[src/rtl/fft_block_framer.sv]
// rtl/fft_block_framer.sv - serial-to-parallel complex block framer feeding fft_top (optional FFT_FRAMER_BITREV_EN)
module fft_block_framer #(
    parameter int WIDTH = 9,
    parameter int N     = 16,
    parameter int CNT_W = 16
) (
    input  logic                    clk,
    input  logic                    rst,
    input  logic                    in_valid,
    input  logic                    in_sof,
    input  logic signed [WIDTH-1:0] in_re,
    input  logic signed [WIDTH-1:0] in_im,
    output logic [0:WIDTH*N-1]      din_re,
    output logic [0:WIDTH*N-1]      din_im,
    output logic                    valid,
    output logic                    frame_err,
    output logic [CNT_W-1:0]        blk_cnt
);

    localparam int LOGN = $clog2(N);
    localparam logic [LOGN-1:0] LAST_IDX = LOGN'(N - 1);

    typedef logic signed [WIDTH-1:0] samp_t;

    samp_t              shadow_re_q [N];
    samp_t              shadow_re_d [N];
    samp_t              shadow_im_q [N];
    samp_t              shadow_im_d [N];
    logic [LOGN-1:0]    wr_cnt_q, wr_cnt_d;
    logic [LOGN-1:0]    wr_addr;
    logic [0:WIDTH*N-1] din_re_q, din_re_d;
    logic [0:WIDTH*N-1] din_im_q, din_im_d;
    logic               valid_q, valid_d;
    logic               frame_err_q, frame_err_d;
    logic [CNT_W-1:0]   blk_cnt_q, blk_cnt_d;

    // Physical shadow slot for a logical sample index: identity, or bit reversal for DIT cores
    function automatic logic [LOGN-1:0] addr_of(input logic [LOGN-1:0] idx);
        logic [LOGN-1:0] r;
`ifdef FFT_FRAMER_BITREV_EN
        for (int b = 0; b < LOGN; b++) begin
            r[b] = idx[LOGN-1-b];
        end
`else
        r = idx;
`endif
        return r;
    endfunction

    // Next-state: write accepted sample, handle resync on sof, publish full blocks
    always_comb begin
        shadow_re_d = shadow_re_q;
        shadow_im_d = shadow_im_q;
        wr_cnt_d    = wr_cnt_q;
        din_re_d    = din_re_q;
        din_im_d    = din_im_q;
        valid_d     = 1'b0;
        frame_err_d = 1'b0;
        blk_cnt_d   = blk_cnt_q;
        // a sof sample is logical index 0, which maps to physical slot 0 in both orders
        wr_addr     = in_sof ? '0 : addr_of(wr_cnt_q);

        if (in_valid) begin
            shadow_re_d[wr_addr] = in_re;
            shadow_im_d[wr_addr] = in_im;
            if (in_sof) begin
                // sof takes priority over completion; a partly filled frame is dropped
                wr_cnt_d    = LOGN'(1);
                frame_err_d = (wr_cnt_q != '0);
            end else begin
                wr_cnt_d = wr_cnt_q + 1'b1;
                if (wr_cnt_q == LAST_IDX) begin
                    valid_d   = 1'b1;
                    blk_cnt_d = blk_cnt_q + 1'b1;
                    for (int m = 0; m < N; m++) begin
                        din_re_d[m*WIDTH +: WIDTH] = shadow_re_d[m];
                        din_im_d[m*WIDTH +: WIDTH] = shadow_im_d[m];
                    end
                end
            end
        end
    end

    // State registers with synchronous active-high reset
    always_ff @(posedge clk) begin
        if (rst) begin
            for (int m = 0; m < N; m++) begin
                shadow_re_q[m] <= '0;
                shadow_im_q[m] <= '0;
            end
            wr_cnt_q    <= '0;
            din_re_q    <= '0;
            din_im_q    <= '0;
            valid_q     <= 1'b0;
            frame_err_q <= 1'b0;
            blk_cnt_q   <= '0;
        end else begin
            shadow_re_q <= shadow_re_d;
            shadow_im_q <= shadow_im_d;
            wr_cnt_q    <= wr_cnt_d;
            din_re_q    <= din_re_d;
            din_im_q    <= din_im_d;
            valid_q     <= valid_d;
            frame_err_q <= frame_err_d;
            blk_cnt_q   <= blk_cnt_d;
        end
    end

    assign din_re    = din_re_q;
    assign din_im    = din_im_q;
    assign valid     = valid_q;
    assign frame_err = frame_err_q;
    assign blk_cnt   = blk_cnt_q;

endmodule
[config.mk]
export PLATFORM = ihp-sg13g2
export DESIGN_NAME = fft_block_framer
export DESIGN_NICKNAME = d
export VERILOG_FILES = /design/src/rtl/fft_block_framer.sv
export SDC_FILE = /design/constraint.sdc
export NUM_CORES = 1
export LEC_CHECK = 0
export BUFFER_PORTS_ARGS = -buffer_cell sg13g2_buf_2
export CAP_MARGIN = 5
export CORE_MARGIN = 17
export CORE_UTILIZATION = 40
export CTS_BUF_LIST = sg13g2_buf_4 sg13g2_buf_8
export CTS_CLUSTER_SIZE = 7
export DETAILED_ROUTE_END_ITERATION = 10
export GPL_TIMING_DRIVEN = 1
export HOLD_SLACK_MARGIN = 0.1
export PLACE_DENSITY = 0.71
export SYNTH_ARGS = -nofsm -noshare
export SYNTH_HDL_FRONTEND = slang
export SYNTH_SLANG_ARGS = --single-unit
[constraint.sdc]
create_clock -name clk -period 1.7 [get_ports clk]
set_clock_uncertainty 0.15 [all_clocks]
set_input_delay 0.17 -clock clk [delete_from_list [all_inputs] [get_ports clk]]
set_output_delay 0.17 -clock clk [all_outputs]
set_load 0.02 [all_outputs]
# Word-level counts from Yosys, hierarchy flattened
# Index checks and enable logic that the tools add are counted.
# word_totals
out_inout_bits	306
elab_cells	58
regBits	598
inputBits	22
# op_classes
muxes	7
add_sub_neg	2
n_eq_ne	1
order_cmp	2
n_bitwise	3
n_reduce_logical	5
# ops
operator	n
$bwmux 144	2
$demux 9 s4	1
$add 16x1->16 const B	1
$mux 9	1
$mux 4	2
$reduce_or 3->1	2
$ge 5x5->1 const B	1
$lt 5x1->1 const B	1
$not 4->5	1
$add 4x1->4 const B	1
$eq 4x4->1 const B	1
$reduce_bool 4->1	1
$reduce_and 3->1	1
$not 1->1	2
$logic_and 1x1->1	1
$mux 1	1

# Logic depth before layout (Yosys ltp)
# Gate-level depths: netlist of the first run.
# logic_depth
depth_word	7
depth_mapped	9
depth_no_buf	4

# Worst setup path before layout of the first run
# No wires, ideal clock.
# synth_path
path_type	register -> register
from	register blk_cnt_q[4], in the netlist blk_cnt[4]
to	register blk_cnt_q[15], in the netlist blk_cnt[15]
required_time_ns	1.428
synth_period_minus_slack_ns	1.329
setup_slack_ns	0.371
setup_ns	0.122
arrival_time_ns	1.057
stages_incl_launch_ff	8
path_buffers	3
cell_sequence	dfrbpq_1 > buf_8 > and3_1 > buf_8 > nand4_1 > buf_4 > nor4_2 > mux2_1
# synth_between
elab_chain_cells	1
# synth_lines
item	line	text
start, declared	35	logic [CNT_W-1:0] blk_cnt_q, blk_cnt_d;
start signal, assigned	105	blk_cnt_q <= blk_cnt_d;
$add 16x1->16	74	blk_cnt_d = blk_cnt_q + 1'b1;
# No other way between the ends.
# A chain may end at the register's enable or synchronous reset.

# Final worst setup path of the first run
# layout_path
from	input in_sof
to	register shadow_im_q[54] in the netlist's numbering
# layout_between
elab_chain_cells	7
word_cells_on_any_way	8
cone_classes	2 x order compare; 4 x mux; 1 x bitwise; 1 x reduce/logical
# layout_lines
item	line	text
start, declared	10	input logic in_sof,
$mux 4 (*)	61	wr_addr = in_sof ? '0 : addr_of(wr_cnt_q);
$not 4->5 (implied by the code) (*)	65	shadow_im_d[wr_addr] = in_im;
$ge 5x5->1 (implied by the code) or $lt 5x1->1 (tied branches)	65	
$logic_and 1x1->1 (implied by the code)	65	
$mux 9 (implied by the code)	65	
$demux 9 s4 (*)	65	
$bwmux 144 (*)	65	
end signal, assigned	99	shadow_im_q <= shadow_im_d;
end, declared	27	samp_t shadow_im_q [N];
# Mark *: on every way between the ends. The rest lies on a longest branch, timed or not.

==> impl_metrics.py, run 1 <==
metrics = {
    "global_routing": {
        "grt_usage": 0.0978,
        "grt_pass1_vias": 22200,
        "grt_pass1_wl_mm": 167,
        "antenna_found_initial": 0,
        "grt_max_degree": 17,
        "overflow": 0,
    },
    "floorplanning": {
        "start_util": 0.405,
        "core_region_area_um2": 122000,
        "die_w_um": 386,
        "tap_cells": 0,
        "fp-row-count": 92,
        "io_pins": 328,
        "dieArea_um2": 149000,
        "die_y_um": 386,
    },
    "power": {
        "cellPowerDensity_nw_per_um2": 476,
        "leakage_nw": 4230,
        "peakVddDrop_mv": 29.6,
    },
    "logic_synthesis": {
        "synth_top_area_frac": 0.575,
        "ys_types": 35,
        "yosysWarnings": 1,
        "synth-seq-area-share": 0.575,
        "yosys_register_bits": 580,
        "synth_area_leaders": "dfrbpq_1, nand2_1, a21oi_1",
        "yosys.area.top_type": "dfrbpq_1",
        "syn_area_um2": 49400,
        "netlist_instances": 2780,
        "ys.flop_type": "dfrbpq_1",
        "synth.avg_cell_area_um2": 17.8,
    },
    "sta": {
        "setup_viol": 0,
        "drv_fanout": 1,
        "worst_pin_slew_ps": 416,
        "fin_crit_sh": 0.999,
        "timing.final.ws_setup_ps": 2.33,
        "slew_headroom": 0.834,
        "maxSlewViolCount": 0,
        "fin_tns_setup_ps": 0,
        "rsz0062_at_grt": "false",
        "hold_viol_final": 0,
        "fmax_ghz": 0.589,
        "finalCriticalPeriod_ps": 1700,
    },
    "final_layout": {
        "antenna_cells": 0,
        "fill_cells": 7141,
        "nNetsFinal": 3962,
        "register_area_um2": 28400,
        "multi_input_area_um2": 16000,
        "final_cell_mix": "nand2_1, tiehi, dfrbpq_1",
        "drive_gt1_frac": 0.154,
        "syn2layout_area_growth_pct": 18.3,
        "layout_commonest_cell": "nand2_1",
        "utilization": 0.479,
    },
    "drt": {
        "drt_first_pass_iters": 5,
        "antenna_left": 0,
        "drc": 0,
        "drt_iter0_markers": 1168,
        "drt-vias-per-instance": 5.47,
        "routedWlPerCell_um": 28.7,
        "drt-total-wl_mm": 113,
        "vias": 21600,
    },
    "status": {
        "violations": "max-fanout violations",
        "status": "finished with violations",
    },
    "clock_tree": {
        "htreeDepth": 4,
        "cts_max_path_buffers": 3,
        "root_buffer": "buf_8",
        "cts_tree": "done",
        "cts_made_buffers": 101,
        "clock_latency_ps": 390,
        "clock-sinks": 580,
        "clkTransAtPathRegs_ps": 30,
    },
    "critical_path": {
        "endpoint_kind": "register",
        "worst_ep_required_time_ps": 1810,
        "r2r_cells": 8,
        "r2r_end": "shadow_im_q[29]",
        "path_class": "input pin to register",
        "startpoint_type": "input pin",
        "crit_path_max_fanout": 8,
        "r2r_slack_ps": 70,
        "r2r_start": "wr_cnt_q[2]",
        "crit_arrival_ps": 1810,
    },
    "worst_hold_path": {
        "hold_start": "shadow_im_q[10]",
        "holdPathStages": 2,
        "hold_class": "register to register",
        "hold_end": "din_im[133]",
    },
    "run": {
        "cap_violations": 0,
    },
    "placed_design": {
        "place_ws_ps": 54.7,
        "io_buffers": 327,
        "gp_congestion": 0.513,
        "hpwl_mm": 88.6,
    },
}
[flip-flops by register name, indices dropped and copies added (netlist names)]
signal       count
din_re         144
blk_cnt         16
shadow_re_q    135
shadow_im_q    135
frame_err        1
valid            1
din_im         144
wr_cnt_q         4
[critical path, stage by stage]
cell and delay (ps):
dlygate4sd3_1 420, buf_2 150, or2_2 220, buf_1 120, nor3_2 190, nand2_1 80, dlygate4sd3_1 390, a21oi_1 70
[synthesized netlist by cell type (5+ instances only)]
cell	number
nor3_2	14
nand3b_1	41
buf_1	104
o21ai_1	139
buf_16	16
nand3_1	17
a21oi_1	576
inv_1	25
nand2_2	19
nor2b_1	7
buf_2	9
buf_4	52
nand4_1	24
buf_8	107
nand2_1	961
dfrbpq_1	580
nor2_1	18
nor4_2	6
a21oi_2	29
mux2_1	5
[metal layers]
| metal | track usage | wire [um] | up-vias |
|---|---|---|---|
| Metal5 | 0 | 24 | - |
| Metal4 | 0.00244 | 3080 | 5 |
| Metal3 | 0.163 | 52200 | 379 |
| Metal2 | 0.232 | 58100 | 9829 |
| Metal1 | - | - | 11400 |
[cells by family after synthesis]
group / count (synthesis) / synth area share
other: 1 / 0.000147
AO/OA/AOI/OAI: 746 / 0.140
XOR/XNOR: 3 / 0.000881
flip-flops: 580 / 0.575
AND/OR/NAND/NOR: 1131 / 0.181
multiplexers: 5 / 0.00184
buffers and inverters: 314 / 0.101
[stage by stage]
stage / std cells / cell area (um2) / hold slack, ps / total power [W]
after floorplan: 3359 / 53600 / 123 / 0.0192
after global placement: 3809 / 55300 / 131 / 0.0194
after detailed placement: 3809 / 55300 / 134 / 0.0194
after CTS: 3949 / 58400 / 142 / 0.0279
after global routing: 3954 / 58500 / 117 / 0.0285
final: 3954 / 58500 / 144 / 0.0278
[area by class of cell]
cell class / instances / share of cell area
clock inverter: 4 / 0.000465
timing repair buffer: 766 / 0.119
tie: 580 / 0.0720
inverter: 26 / 0.00245
clock buffer: 113 / 0.0456
sequential: 580 / 0.486
multi-input combinational: 1885 / 0.274
[worst max-delay path by stage]
stage | from | cells after the start | slack, ps | to
floorplan | blk_cnt[4] | 7 | 370 | blk_cnt[15]
global placement | wr_cnt_q[0] | 7 | 80 | shadow_re_q[48]
detailed placement | wr_cnt_q[0] | 7 | 50 | shadow_re_q[48]
CTS | wr_cnt_q[0] | 7 | 30 | shadow_re_q[48]
global route | wr_cnt_q[2] | 8 | 3 | shadow_re_q[31]
finish | in_sof | 8 | 2 | shadow_im_q[54]
[report_power, final]
part / total (W) / switching, W / internal (W)
Combinational: 0.000757 / 0.000595 / 0.000161
Sequential: 0.0185 / 0.0000170 / 0.0185
Clock: 0.00856 / 0.00367 / 0.00488
[repair_timing]
| action | in CTS | in global routing |
|---|---|---|
| hold endpoints to repair | 178 | 0 |
| setup buffers | 0 | 5 |
| endpoints found under the setup margin | 0 | 101 |
| hold buffers | 23 | 0 |
| resized for setup | 0 | 3 |
Power figures use the tool's default switching activity.
==> inputs of run 2 (changes only) <==
BUFFER_PORTS_ARGS = not set   (was -buffer_cell sg13g2_buf_2)
CTS_BUF_LIST = not set   (was sg13g2_buf_4 sg13g2_buf_8)
DONT_BUFFER_PORTS = 1   (was not set)
PLACE_DENSITY = 0.68   (was 0.71)
==> run 2 against run 1 <==
  * The run ends with negative hold slack, max-fanout violations unresolved
  * Sequential share of layout area is 0.12 points higher
  * Register-to-register slack hardly changed
  * Flip-flop and latch count stayed put
  * Combinational power is 11% lower
  * Worst setup slack better by 65 ps
  * Non-clock buffer count is 369 lower
  * Hold slack worse by 240 ps
  * Wire length is 3.1% higher
  * Core utilization is 0.12 points lower
  * First-iteration DRC count is 12% higher
  * Critical path depth is 1 lower
==> impl_metrics.py, run 2 (same netlist as run 1, synthesis figures left out) <==
metrics = {
    "final_layout": {
        "drive_gt1_frac": 0.0960,
        "final_area_um2": 58300,
        "nNetsFinal": 3592,
        "syn2layout_area_growth_pct": 18.0,
        "final_cell_mix": "nand2_1, tiehi, dfrbpq_1",
        "layout_commonest_cell": "nand2_1",
    },
    "clock_tree": {
        "clock-sinks": 580,
        "cts_tree": "done",
        "clock_latency_ps": 340,
        "root_buffer": "buf_16",
        "cts_made_buffers": 100,
        "htreeDepth": 4,
        "cts_max_path_buffers": 3,
        "clkTransAtPathRegs_ps": 20,
    },
    "drt": {
        "routedWlPerCell_um": 32.6,
        "drc": 0,
        "metal2_length_mm": 59.6,
        "wl_metal3_mm": 54.3,
        "antenna_left": 0,
        "drt-total-wl_mm": 117,
        "drt-vias-per-instance": 5.77,
        "vias": 20700,
        "highest_layer": "Metal5",
        "route.metal4.wl_mm": 2.87,
        "drt_iter0_markers": 1303,
        "drt_first_pass_iters": 4,
    },
    "global_routing": {
        "grt_pass1_vias": 20300,
        "grt_max_degree": 515,
        "antenna_found_initial": 8,
        "grt_pass1_wl_mm": 159,
        "overflow": 0,
        "grt_usage": 0.0938,
    },
    "power": {
        "leakage_nw": 4310,
        "peakVddDrop_mv": 28.2,
        "cellPowerDensity_nw_per_um2": 572,
    },
    "critical_path": {
        "cpLargestDelayFamily": "buffers and inverters",
        "worst_ep_required_time_ps": 1760,
        "crit_path_max_fanout": 8,
        "path_class": "input pin to register",
        "cp_cell_sequence": "dlygate4sd3_1 > buf_4 > buf_2 > inv_1 > a21oi_1 > a21oi_1 > a21oi_1",
        "crit_path_frequent_cell": "a21oi_1",
        "max_stage_delay_ps": 560,
        "cpMaxStageDelayCell": "dlygate4sd3_1",
        "endpoint_kind": "register",
        "critPathBufInv": 4,
        "startpoint_type": "input pin",
        "crit_arrival_ps": 1690,
    },
    "floorplanning": {
        "die_y_um": 386,
        "io_pins": 328,
        "die_w_um": 386,
        "core_region_area_um2": 122000,
        "start_util": 0.405,
        "tap_cells": 0,
        "dieArea_um2": 149000,
        "fp-row-count": 92,
    },
    "sta": {
        "fmax_ghz": 0.612,
        "maxSlewViolCount": 0,
        "setup_viol": 0,
        "fin_crit_sh": 0.961,
        "hold_viol_final": 38,
        "drv_fanout": 6,
        "slew_headroom": 0.650,
        "worst_pin_slew_ps": 878,
        "finalCriticalPeriod_ps": 1630,
        "holdWs_ps": -96.7,
    },
    "placed_design": {
        "placed_area_um2": 52000,
        "hpwl_mm": 76.9,
        "gp_congestion": 0.511,
        "io_buffers": 0,
    },
    "run": {
        "cap_violations": 0,
    },
    "worst_hold_path": {
        "hold_class": "input pin to register",
    },
    "status": {
        "violations": "negative hold slack, max-fanout violations",
        "status": "finished with violations",
    },
}
==> run 2: changes by cell type in the layout (fill, tap and decap cells not counted), moves of 2 or more <==
| cell | before | now |
|---|---|---|
| antennanp | 0 | 2 |
| buf_1 | 324 | 200 |
| buf_16 | 0 | 115 |
| buf_2 | 377 | 81 |
| buf_4 | 18 | 30 |
| buf_8 | 137 | 41 |
| dlygate4sd2_1 | 0 | 2 |
| dlygate4sd3_1 | 23 | 41 |
| inv_1 | 28 | 25 |
==> run 2: path summary, 6_finish.rpt <==
| check | from | to | slack, ps | cells after the start |
|---|---|---|---|---|
| worst max-delay path | in_im[8] | din_im[0] | 70 | 7 |
| worst min-delay path | rst | shadow_re_q[114] | -100 | 1 |
| worst max register to register | wr_cnt_q[1] | shadow_re_q[125] | 80 | 8 |
| worst min register to register | shadow_re_q[50] | din_re[93] | 140 | 2 |
==> run 2: worst reg2reg max path: stages, from the launching register on <==
cell and delay, ps:
dfrbpq_2 230, buf_2 140, buf_1 120, nand2b_2 110, nor3_2 130, buf_8 110, nand2_1 50, dlygate4sd3_1 380
a21oi_1 60
==> run 2: layer usage <==
layer / vias up / GRT usage
Metal1: 10700 / -
Metal2: 9586 / 0.225
Metal3: 417 / 0.155
Metal4: 19 / 0.00160
Metal5: - / 0
==> run 2: area by class of cell <==
| type | instances | area, um2 |
|---|---|---|
| clock inverter | 1 | 5.44 |
| multi-input combinational | 1885 | 16000 |
| clock buffer | 113 | 5130 |
| fill | 6934 | 63700 |
| tie | 580 | 4210 |
| antenna | 2 | 10.9 |
| timing repair buffer | 397 | 4380 |
| sequential | 580 | 28400 |
| inverter | 26 | 145 |
==> run 2: timing repair <==
item                                    in CTS  in global routing
pin swaps                                    0                  3
setup buffers                                0                  5
endpoints found under the hold margin      418                 93
endpoints found under the setup margin      10                406
hold buffers                                36                  9
gates resized for setup                      1                 30
==> run 2: through the flow <==
step | instances | util | setup WS [ps] | total power (W) | TNS (ps)
finish | 3584 | 0.478 | 66.8 | 0.0334 | 0
global route | 3584 | 0.478 | -399 | 0.0341 | -14950
floorplan | 3359 | - | 371 | 0.0192 | 0
global placement | 3376 | 0.426 | 133 | 0.0191 | 0
detailed placement | 3379 | 0.426 | -177 | 0.0191 | -1060
CTS | 3528 | 0.473 | 6.15 | 0.0333 | 0
==> run 2: power by group <==
part / internal (W) / total, W / switching [W]
Combinational: 0.000146 / 0.000676 / 0.000530
Clock: 0.00963 / 0.0141 / 0.00449
Sequential: 0.0185 / 0.0186 / 0.0000162
